`config.mk`:
```
export PLATFORM = ihp-sg13g2
export DESIGN_NAME = wakeup_issue_ctrl
export DESIGN_NICKNAME = d
export VERILOG_FILES = /design/src/rtl/wakeup_issue_ctrl.sv
export SDC_FILE = /design/constraint.sdc
export NUM_CORES = 1
export LEC_CHECK = 0
export ABC_AREA = 1
export BUFFER_PORTS_ARGS = -buffer_cell sg13g2_buf_2
export CORE_MARGIN = 25
export CORE_UTILIZATION = 61
export CTS_CLUSTER_SIZE = 7
export DETAILED_ROUTE_END_ITERATION = 7
export GPL_TIMING_DRIVEN = 0
export PLACE_DENSITY = 0.94
export SLEW_MARGIN = 0
export SYNTH_ARGS = -nofsm -noshare
export SYNTH_HDL_FRONTEND = slang
export SYNTH_SLANG_ARGS = --single-unit
```
`constraint.sdc`:
```
create_clock -name clk -period 2.2 [get_ports clk]
set_input_delay 0.11 -clock clk [delete_from_list [all_inputs] [get_ports clk]]
set_output_delay 0.11 -clock clk [all_outputs]
set_load 0.05 [all_outputs]
```
`src/rtl/wakeup_issue_ctrl.sv`:
```
`default_nettype none
// +----------------------------------------------------------------------------+
// | Module   : wakeup_issue_ctrl                                               |
// | Brief    : Producer-side issue controller: issue pulse + thermometer delay |
// |            vector, slot table and per-cycle wakeup tag broadcast.          |
// |            Optional stall counter enabled by WAKEUP_STALL_CNT_EN.          |
// | Revision : 1.0                                                             |
// +----------------------------------------------------------------------------+
module wakeup_issue_ctrl #(
  parameter int TAG_W = 4,
  parameter int SLOTS = 4
) (
  input  logic             clk,
  input  logic             rst,
  input  logic             req_valid,
  output logic             req_ready,
  input  logic [2:0]       req_lat,
  input  logic [TAG_W-1:0] req_tag,
  output logic             issu_en,
  output logic [7:0]       wdy,
  output logic             wb_valid,
  output logic [TAG_W-1:0] wb_tag,
  output logic [3:0]       inflight
`ifdef WAKEUP_STALL_CNT_EN
  ,
  output logic [15:0]      stall_cnt
`endif
);

  localparam logic [SLOTS-1:0] c_one = {{(SLOTS-1){1'b0}}, 1'b1};

  logic [SLOTS-1:0] r_pend;
  logic [2:0]       r_cnt [SLOTS];
  logic [TAG_W-1:0] r_tag [SLOTS];
  logic             r_issu_en;
  logic [7:0]       r_wdy;

  logic [SLOTS-1:0] w_free;
  logic [SLOTS-1:0] w_ready;
  logic [SLOTS-1:0] w_alloc_oh;
  logic [SLOTS-1:0] w_bc_oh;
  logic             w_accept;
  logic [TAG_W-1:0] w_wb_tag;
  logic [3:0]       w_inflight;

  for (genvar g = 0; g < SLOTS; g++) begin : g_slot_ready
    assign w_ready[g] = r_pend[g] && (r_cnt[g] == 3'd0);
  end

  // Isolate the lowest set bit: lowest free slot / lowest ready slot wins.
  assign w_free     = ~r_pend;
  assign w_alloc_oh = w_free & (~w_free + c_one);
  assign w_bc_oh    = w_ready & (~w_ready + c_one);

  assign req_ready  = |w_free;
  assign w_accept   = req_valid && req_ready;

  always_comb begin
    w_wb_tag   = '0;
    w_inflight = '0;
    for (int i = 0; i < SLOTS; i++) begin
      w_wb_tag   = w_wb_tag | (r_tag[i] & {TAG_W{w_bc_oh[i]}});
      w_inflight = w_inflight + {3'b000, r_pend[i]};
    end
  end

  // Allocation only targets free slots and broadcast only pending ones, so the
  // two never hit the same slot at one edge; a freed slot is reusable next edge.
  always_ff @(posedge clk or negedge rst) begin
    if (!rst) begin
      r_pend <= '0;
      for (int i = 0; i < SLOTS; i++) begin
        r_cnt[i] <= 3'd0;
        r_tag[i] <= '0;
      end
    end else begin
      for (int i = 0; i < SLOTS; i++) begin
        if (w_accept && w_alloc_oh[i]) begin
          r_pend[i] <= 1'b1;
          r_cnt[i]  <= req_lat;
          r_tag[i]  <= req_tag;
        end else if (w_bc_oh[i]) begin
          r_pend[i] <= 1'b0;
        end else if (r_pend[i] && (r_cnt[i] != 3'd0)) begin
          r_cnt[i]  <= r_cnt[i] - 3'd1;
        end
      end
    end
  end

  always_ff @(posedge clk or negedge rst) begin
    if (!rst) begin
      r_issu_en <= 1'b0;
      r_wdy     <= 8'h00;
    end else begin
      r_issu_en <= w_accept;
      r_wdy     <= w_accept ? (8'hFF << req_lat) : 8'h00;
    end
  end

  assign issu_en  = r_issu_en;
  assign wdy      = r_wdy;
  assign wb_valid = |w_ready;
  assign wb_tag   = w_wb_tag;
  assign inflight = w_inflight;

`ifdef WAKEUP_STALL_CNT_EN
  logic [15:0] r_stall_cnt;

  // An accepted all-ones tag doubles as a debug clear of the counter.
  always_ff @(posedge clk or negedge rst) begin
    if (!rst) begin
      r_stall_cnt <= 16'h0000;
    end else if (w_accept && (&req_tag)) begin
      r_stall_cnt <= 16'h0000;
    end else if (req_valid && !req_ready && (r_stall_cnt != 16'hFFFF)) begin
      r_stall_cnt <= r_stall_cnt + 16'h0001;
    end
  end

  assign stall_cnt = r_stall_cnt;
`endif

endmodule
`default_nettype wire

```
==> out/metrics.yaml, run 1 <==
status:
  outcome: "complete, no violations"
place:
  dp_slack_ps: 1050
  port_buffers: 27
  postPlaceCellArea_um2: 3880
  dp_hpwl_mm: 4.99
  place_congestion: 0.540
finish:
  fillers: 241
  final_nets: 293
  syn_to_final_growth_pct: 12.8
  final_area_um2: 4010
  drive_gt1_share_pct: 17.8
  diodes: 0
power_and_ir_drop:
  powerDensity_nw_per_um2: 741
  p_leak_nw: 116
  ir_drop_mv: 9.25
drt:
  drt_first_pass_iters: 4
  drc: 0
  routed_wl_mm: 6.35
  wl_metal4_um: 157
  drt_iter0_drc: 118
  via_count: 1692
  antenna_left: 0
  routed-wl-metal3_mm: 2.86
  metal2_length_mm: 3.33
  vias_per_cell: 6.02
  wl_per_cell_um: 22.6
  maxUsedRoutingLayer: "Metal4"
critical_path:
  slowest_delay_ps: 260
  crit_family: "simple AND/OR/NAND/NOR gates"
  worstPathCellList: "nor2_2 > nand3_1 > inv_2 > nand2_1 > nand2_1 > nor2_1 > nand2_1 > buf_2"
  critPathMaxFanout: 6
  worst_path_most_repeated_cell: "nand2_1"
  endpoint_kind: "primary output"
  cp_slowest_cell: "nand3_1"
  start_kind: "register"
  path_class: "reg -> out"
  critPathArrivalTime_ps: 1300
  required_ps: 2090
  critPathBufInv: 2
global_route:
  grt_max_degree: 9
  grt_pass1_vias: 1697
  grt_antenna_before_repair: 0
  grt-ovfl-total: 0
  grt_util_all_layers_pct: 5.86
  grt_pass1_wl_mm: 10.4
timing:
  period_share_pct: 64.1
  max_freq_mhz: 709
  tightest_slew_ps: 272
  slew_viol_final: 0
  fin_ws_ps: 789
  worst_hold_slack_ps: 43.1
  setup_violations: 0
  finalSetupTns_ps: 0
  slew_headroom_pct: 89.1
  hold_violations: 0
  drv_fanout: 0
  rsz0062_at_grt: "no"
  min_period_ps: 1410
  fin_skew_ps: 3.02
logic_synthesis:
  ys.flop_type: "dfrbpq_1"
  ys_top_cells_by_area: "dfrbpq_1 (55%), nand2_1 (11%), o21ai_1 (8.7%)"
  yosysMostFrequentCell: "nand2_1"
  synth_cell_types: 26
  yosysSeqAreaShare_pct: 55.2
  synth_top_area_share_pct: 55.2
  synth_nets: 244
  ys_seq_elements: 40
  synth_commonest_cells: "nand2_1 (55), dfrbpq_1 (40), o21ai_1 (34), inv_1 (31)"
  syn_inst: 234
  syn-cell-area_um2: 3550
  post_synth.cell_area_avg_um2: 15.2
  synth_area_leader_cell: "dfrbpq_1"
  yosys_warnings: 1
clock_network:
  cts_root_buf: "buf_4"
  clock_sinks: 40
  cts_setup_buffers: 0
  cts_buffers: 9
  ctsResizeCount: 0
  cts_hold_buf: 0
  cts_max_level: 3
  clock_latency_ps: 230
  path_clk_slew_ps: 40
  cts_tree: "done"
  cts.path.max_buffers: 2
floorplan:
  placeableCoreArea_um2: 5450
  die_w_um: 126
  num_rows: 19
  n_tap_cell: 0
  io_pins: 29
  start_util_pct: 65.2
  die_area_um2: 16000
  fp.dieH_um: 126
job:
  maxCapViolations: 0
hold_path:
  holdCritPathClass: "in -> reg"
[worst reg2reg max path, stage by stage, from the launching register on]
cell and delay, ps:
dfrbpq_1 270, nand2_2 110, nor3_2 140, buf_2 140, buf_1 180, nand2_1 100, o21ai_1 60
[cell families (layout without fill, tap and decap cells)]
kind of cell,count (synthesis),in the layout,share of synthesized area (%)
compound gates,48,48,12.7
xor+xnor,5,5,2.04
buf+inv,39,86,6.49
flops,40,40,55.2
other cells,1,1,0.204
simple gates,101,101,23.4
[registers in the layout, summed over array words and instances, names as in the netlist]
| register | flops |
|---|---|
| issu_en | 1 |
| r_cnt | 12 |
| r_pend | 4 |
| r_tag | 16 |
| wdy | 7 |
[metrics by stage]
step | power, mW | util, % | std cells
2_1_floorplan | 2.35 | - | 234
3_3_place_gp | 2.61 | 69.7 | 261
3_5_place_dp | 2.67 | 71.2 | 272
4_1_cts | 2.98 | 73.6 | 281
5_1_grt | 3.15 | 73.6 | 281
6_report | 2.97 | 73.6 | 281
[final timing paths]
path / from / end / slack, ps / depth (start not counted)
max: r_cnt[9] / wb_tag[1] / 790 / 8
min in group asynchronous: rst / wdy[0] / 190 / 2
max in group asynchronous: rst / wdy[1] / 1460 / 4
min: req_lat[1] / wdy[1] / 40 / 2
max reg2reg: r_pend[1] / r_tag[7] / 1060 / 6
min reg2reg: r_tag[8] / r_tag[8] / 290 / 2
[layout by cell type, fill, tap and decap left out, types with 2 or more instances in the layout]
cell      netlist  routed
inv_1          31      31
xnor2_1         3       3
nand2_2         2       2
buf_1           4      15
nor2_2          3       3
a21oi_1        11      11
o21ai_1        34      34
nand2_1        55      55
buf_4           0       9
xor2_1          2       2
nor3_1          7       7
nand3_1        13      13
buf_2           2      29
nor2_1         13      13
dfrbpq_1       40      40
nor3_2          2       2
inv_2           2       2
[routing by layer]
metal,vias to the layer above,global-route usage [%]
Metal5,-,0
Metal4,0,0
Metal2,776,15.0
Metal1,879,-
Metal3,37,9.14
[where the power goes]
group          total, mW  switching, mW  internal (mW)
clock network      0.303          0.153          0.150
logic               1.14          0.774          0.363
registers           1.53          0.134           1.40
total               2.97           1.06           1.91
[cell type report]
type / count / area [um2] / share of cell area, %
buffer: 6 / 47.2 / 1.18
clock buffer: 9 / 131 / 3.26
inverter: 33 / 183 / 4.57
multi-input combinational: 154 / 1350 / 33.8
sequential: 40 / 1960 / 48.9
tie: 1 / 7.26 / 0.181
timing repair buffer: 38 / 325 / 8.11
Power figures use the tool's default switching activity.
==> run 2: changes to the inputs <==
Settings changed: CORE_UTILIZATION 61 to 51, PLACE_DENSITY 0.94 to 0.84.
Clock period 2.2 ns to 1.15 ns, I/O delays scaled along.
==> run 2 against run 1 <==
Effect of this change: the flow now finishes with violations (setup timing); sequential share of layout area shrank 5.6 points; hold slack got worse by 17 ps; count of clock-buffer cells in the layout rose by 7; global-route usage is 0.10 points lower; combinational power grew to 2.6 times the previous value; cell area grew 14%; final cell count grew 14%.
==> out/metrics.yaml, run 2 (same netlist as run 1, synthesis figures left out) <==
clock_network:
  cts.path.max_buffers: 2  # unchanged
  path_clk_slew_ps: 40  # about the same
  cts_tree: "done"
  cts_max_level: 3  # unchanged
  clock_latency_ps: 230  # about the same
  cts_root_buf: "buf_4"
  clock_sinks: 40  # unchanged
  cts_buffers: 9  # unchanged
finish:
  diodes: 0  # unchanged
  final_common_cell: "nand2_1"
  final_cell_mix: "nand2_1 (48), buf_1 (43), o21ai_1 (34), dfrbpq_1 (32), inv_1 (27)"
  largest_reg_flops: 16  # unchanged
  drive_gt1_share_pct: 26.6  # +8.8 points
  syn_to_final_growth_pct: 28.4
  final_area_um2: 4560  # +14%
  top_register: "r_tag"
  final_nets: 325  # +11%
drt:
  via_count: 1875  # +11%
  routed_wl_mm: 7.29  # +15%
  vias_per_cell: 5.86  # -2.7%
  antenna_left: 0  # unchanged
  wl_per_cell_um: 22.8  # +0.80%
  drt_iter0_drc: 186  # +58%
  drc: 0  # unchanged
  drt_first_pass_iters: 4  # unchanged
floorplan:
  fp.dieH_um: 133  # +5.7%
  die_w_um: 133  # +5.7%
  n_tap_cell: 0  # unchanged
  placeableCoreArea_um2: 6550  # +20%
  start_util_pct: 54.2  # -11 points
  io_pins: 29  # unchanged
  num_rows: 21  # +2
  die_area_um2: 17800  # +12%
timing:
  slew_headroom_pct: 90.1  # +1.0 points
  setup_violations: 5  # +5
  slew_viol_final: 0  # unchanged
  worst_hold_slack_ps: 26.4  # -16.7 ps
  rsz0062_at_grt: "yes"
  period_share_pct: 105
  max_freq_mhz: 830
  tightest_slew_ps: 247  # -25.1 ps
  fin_skew_ps: 4.23  # +1.20 ps
  hold_violations: 0  # unchanged
  drv_fanout: 0  # unchanged
  min_period_ps: 1210
  fin_ws_ps: -55.2  # -844 ps
status:
  outcome: "complete, but fails checks"
  violations: "setup timing"
critical_path:
  path_class: "reg -> out"
  critPathArrivalTime_ps: 1150  # -150 ps
  endpoint_kind: "primary output"
  crit_family: "simple AND/OR/NAND/NOR gates"
  critPathBufInv: 2  # unchanged
  slowest_delay_ps: 220  # -40 ps
  startpoint: "r_cnt[3]"
  worstPathCellList: "nor3_2 > nand2b_2 > buf_1 > nor3_2 > nor2_2 > nand2_2 > buf_8"
  required_ps: 1090  # -1000 ps
  start_kind: "register"
  worst_path_most_repeated_cell: "nor3_2"
  critPathMaxFanout: 6  # unchanged
  cp_slowest_cell: "dfrbpq_1"
  reg2reg_from: "r_pend[1]"
global_route:
  grt_pass1_vias: 1829  # +7.8%
  grt-ovfl-total: 0  # unchanged
  grt_max_degree: 9  # unchanged
  grt_pass1_wl_mm: 11.3  # +8.8%
  grt_util_all_layers_pct: 5.76  # -0.10 points
  grt_antenna_before_repair: 0  # unchanged
place:
  dp_hpwl_mm: 4.82  # -3.3%
  port_buffers: 27  # unchanged
  postPlaceCellArea_um2: 3890  # +0.47%
  place_congestion: 0.525  # -2.9%
job:
  maxCapViolations: 0  # unchanged
power_and_ir_drop:
  powerDensity_nw_per_um2: 1440  # +95%
  ir_drop_mv: 15.0  # +63%
  finalPower_mw: 6.58  # +120%
  p_leak_nw: 156  # +35%
hold_path:
  min_from: "req_lat[0]"
  holdCritPathClass: "in -> reg"
==> run 2: changes by cell type in the layout (fill, tap and decap cells not counted), moves of 3 or more <==
| cell | before | now |
|---|---|---|
| buf_1 | 15 | 43 |
| dfrbpq_1 | 40 | 32 |
| dfrbpq_2 | 0 | 8 |
| buf_8 | 0 | 7 |
| nand2_1 | 55 | 48 |
| nand2_2 | 2 | 9 |
| dlygate4sd3_1 | 0 | 5 |
| inv_1 | 31 | 27 |
| inv_2 | 2 | 6 |
| nor2_1 | 13 | 9 |
| nor2_2 | 3 | 7 |
| nor3_1 | 7 | 3 |
| nor3_2 | 2 | 6 |
| buf_2 | 29 | 26 |
==> run 2: layer usage <==
metal,up-vias,GRT usage (%),wire length (um),share of wire [%]
Metal4,0,0.208,439,6.0
Metal1,952,-,-,-
Metal3,70,8.94,3150,43
Metal5,-,0,0,0
Metal2,853,14.6,3700,51
==> run 2: stage by stage <==
| stage | setup TNS [ps] | utilization, % | cells | setup WS [ps] |
|---|---|---|---|---|
| 4_1_cts | -224 | 66.7 | 310 | -54.2 |
| 6_report | -193 | 69.5 | 320 | -55.2 |
| 2_1_floorplan | -271 | - | 234 | -155 |
| 3_5_place_dp | 0 | 59.4 | 272 | 44.8 |
| 3_3_place_gp | 0 | 58.2 | 261 | 72.3 |
| 5_1_grt | -784 | 69.5 | 320 | -178 |
==> run 2: report_power, final <==
group	total [mW]	switching (mW)	internal, mW
clock	0.679	0.324	0.355
sequential	2.93	0.232	2.70
combinational	2.98	1.74	1.23
==> run 2: layout make-up <==
cell class / count / area (um2)
plain buffers: 6 / 47.2
clock buffers: 16 / 181
fillers: 308 / 2000
inverters: 33 / 191
multi-input cells: 154 / 1430
flip-flops and latches: 40 / 1970
tie cells: 1 / 7.26
repair buffers: 70 / 726
==> run 2: what timing repair did <==
action / 4_1_cts / 5_1_grt
gates resized for setup: 18 / 23
pin swaps: 5 / 15
hold buffers: 4 / 1
endpoints found under the setup margin: 5 / 10
endpoints found under the hold margin: 5 / 1
setup buffers: 18 / 12
==> run 2: path summary, 6_finish.rpt <==
check	endpoint	slack, ps	depth (start not counted)
max	wb_tag[0]	-60	7
min reg2reg	r_tag[9]	300	2
min	wdy[0]	30	2
max reg2reg	r_cnt[7]	80	7
max in group asynchronous	wdy[1]	450	4
min in group asynchronous	wdy[0]	130	2
==> run 3: changes to the inputs <==
Settings changed: ABC_AREA 1 to 0, CORE_UTILIZATION 51 to 52, PLACE_DENSITY 0.84 to 0.85, TNS_END_PERCENT set to 10.
==> run 3 against run 2 <==
Effect of this change: the run still ends with setup timing unresolved; register-to-register slack about the same; clock skew up 5.0 ps; combinational power up 12%; worst setup slack better by 8.0 ps; critical endpoint is now wb_tag[1]; final cell count down 13%; count of clock-buffer cells in the layout down 7; largest power group unchanged; first-iteration DRC count down 12%; cell area up 0.60%; global-route usage down 0.058 points.
==> out/metrics.yaml, run 3 <==
clock_network:
  cts_root_buf: "buf_4"
  path_clk_slew_ps: 40  # about the same
  cts_max_level: 3  # unchanged
  cts.path.max_buffers: 2  # unchanged
  clock_latency_ps: 230  # about the same
  clock_sinks: 40  # unchanged
  cts_tree: "done"
  cts_buffers: 9  # unchanged
critical_path:
  critPathArrivalTime_ps: 1140  # about the same
  path_class: "reg -> out"
  start_kind: "register"
  critPathMaxFanout: 6  # unchanged
  r2r_slack_ps: 80  # about the same
  endpoint_kind: "primary output"
  required_ps: 1090  # about the same
logic_synthesis:
  ys_seq_elements: 40  # unchanged
  yosysMostFrequentCell: "dfrbpq_1"
  yosys_warnings: 1  # unchanged
  post_synth.cell_area_avg_um2: 17.9  # +18%
  synth_xor_area_share_pct: 1.16  # -0.88 points
  synth_cell_types: 32  # +23%
  synth_area_leader_cell: "dfrbpq_1"
  synth_comb_area_leader: "simple AND/OR/NAND/NOR gates"
  yosys.area_share.simple_pct: 18.0  # -5.4 points
  synth_mux_area_share_pct: 9.19  # +9.2 points
  synth_commonest_cells: "dfrbpq_1 (40), o21ai_1 (21), mux2_1 (19), a21oi_1 (17), nor2_1 (15)"
  ys.flop_type: "dfrbpq_1"
  ys_top_cells_by_area: "dfrbpq_1 (52%), mux2_1 (9.2%), o21ai_1 (5.1%)"
  synth-compound-area-share_pct: 12.3  # -0.39 points
  syn_inst: 209  # -11%
  synth_nets: 219  # -10%
  syn-cell-area_um2: 3750  # +5.6%
  synth_top_area_share_pct: 52.3  # -2.9 points
  yosysSeqAreaShare_pct: 52.3  # -2.9 points
global_route:
  grt_util_all_layers_pct: 5.70  # -0.058 points
  grt_antenna_before_repair: 0  # unchanged
  use_metal3_pct: 9.28  # +0.34 points
  grt_use_metal2_pct: 14.1  # -0.49 points
  grt_pass1_wl_mm: 11.2  # -1.0%
  grt_max_degree: 9  # unchanged
  use_metal4_pct: 0  # -0.21 points
  grt-ovfl-total: 0  # unchanged
  top_usage_layer: "Metal2"
  grt_pass1_vias: 1741  # -4.8%
timing:
  fin_skew_ps: 9.25  # +5.02 ps
  min_period_ps: 1200  # -8.02 ps
  setup_violations: 5  # unchanged
  hold_violations: 0  # unchanged
  max_freq_mhz: 835  # +0.67%
  finalSetupTns_ps: -187  # +6.74 ps
  worst_hold_slack_ps: 24.6  # -1.79 ps
  drv_fanout: 0  # unchanged
  period_share_pct: 104  # -0.70 points
  rsz0062_at_grt: "yes"
  fin_ws_ps: -47.2  # +8.02 ps
  slew_viol_final: 0  # unchanged
  slew_headroom_pct: 90.3  # +0.15 points
  tightest_slew_ps: 244  # -3.74 ps
floorplan:
  die_w_um: 135  # +1.1%
  n_tap_cell: 0  # unchanged
  io_pins: 29  # unchanged
  placeableCoreArea_um2: 7030  # +7.2%
  start_util_pct: 53.4  # -0.80 points
  fp.dieH_um: 135  # +1.1%
  die_area_um2: 18200  # +2.2%
  num_rows: 22  # +4.8%
drt:
  drt_iter0_drc: 164  # -12%
  drc: 0  # unchanged
  antenna_left: 0  # unchanged
  routed_wl_mm: 7.25  # -0.56%
  wl_per_cell_um: 25.9  # +14%
  via_count: 1721  # -8.2%
  vias_per_cell: 6.15  # +4.9%
  drt_first_pass_iters: 4  # unchanged
finish:
  final_cells: 280  # -13%
  final_cell_mix: "buf_1 (32), dfrbpq_1 (31), buf_2 (26), o21ai_1 (21), mux2_1 (19)"
  final_nets: 292  # -10%
  syn_to_final_growth_pct: 22.3
  largest_reg_flops: 16  # unchanged
  diodes: 0  # unchanged
  fillers: 332  # +7.8%
  top_register: "r_tag"
  final_common_cell: "buf_1"
  drive_gt1_share_pct: 27.9  # +1.3 points
power_and_ir_drop:
  p_leak_nw: 186  # +20%
  finalPower_mw: 6.90  # +4.9%
  ir_drop_mv: 12.5  # -17%
  powerDensity_nw_per_um2: 1510  # +4.3%
status:
  outcome: "complete, but fails checks"
  violations: "setup timing"
hold_path:
  holdCritPathClass: "in -> reg"
place:
  dp.cells: 249  # -8.5%
  place_congestion: 0.521  # -0.65%
  port_buffers: 25  # -7.4%
  dp_slack_ps: -197  # -242 ps
  dp_hpwl_mm: 5.23  # +8.4%
job:
  maxCapViolations: 0  # unchanged
==> run 3: final timing paths <==
check	start	to	cells past startpoint
hold reg to reg	r_tag[6]	r_tag[6]	2
max in group asynchronous	rst	wdy[0]	4
setup / recovery	r_pend[2]	wb_tag[1]	7
hold / removal	req_tag[2]	r_tag[6]	3
min in group asynchronous	rst	wdy[5]	2
setup reg to reg	r_pend[1]	r_tag[3]	6
==> run 3: area by class of cell <==
| class | count | area (um2) | share of cell area [%] |
|---|---|---|---|
| plain buffers | 10 | 96.2 | 2.10 |
| repair buffers | 65 | 724 | 15.8 |
| clock buffers | 9 | 131 | 2.85 |
| inverters | 14 | 90.7 | 1.98 |
| tie cells | 1 | 7.26 | 0.158 |
| multi-input cells | 141 | 1560 | 34.0 |
| flip-flops and latches | 40 | 1980 | 43.1 |
==> run 3: kinds of logic after synthesis <==
| logic type | Yosys count |
|---|---|
| XOR/XNOR | 3 |
| multiplexers | 19 |
| buffers and inverters | 27 |
| AO/OA/AOI/OAI | 47 |
| other | 1 |
| flip-flops | 40 |
| AND/OR/NAND/NOR | 72 |
==> run 3: timing repair <==
action | CTS | global route
cloned | 0 | 0
pin swaps | 15 | 10
hold endpoints to repair | 1 | 0
resized for setup | 32 | 15
hold buffers | 1 | 0
setup buffers | 9 | 15
endpoints found under the setup margin | 17 | 12
==> run 3: power by group <==
| part | internal (mW) | switching (mW) | total, mW |
|---|---|---|---|
| Combinational | 1.57 | 1.77 | 3.34 |
| Clock | 0.286 | 0.300 | 0.586 |
| Sequential | 2.73 | 0.248 | 2.98 |
| Total | 4.58 | 2.32 | 6.90 |
==> run 3: per-stage QoR <==
step	area (um2)	utilization (%)
final	4580	65.3
after floorplan	3750	-
after global placement	3980	56.7
after global routing	4580	65.3
after CTS	4400	62.7
after detailed placement	4090	58.2
==> run 3: worst max-delay path: stages (launching register included) <==
cell and delay, ps:
dfrbpq_2 200, buf_8 70, nand2b_1 70, buf_8 100
nor3_2 110, a221oi_1 100, o21ai_1 110, buf_4 150
==> run 3: routing by layer <==
metal / share of wire [%] / wire [um] / up-vias
Metal5: 0 / 0 / -
Metal1: - / - / 897
Metal4: 1.6 / 114 / 0
Metal3: 45 / 3230 / 31
Metal2: 54 / 3900 / 793
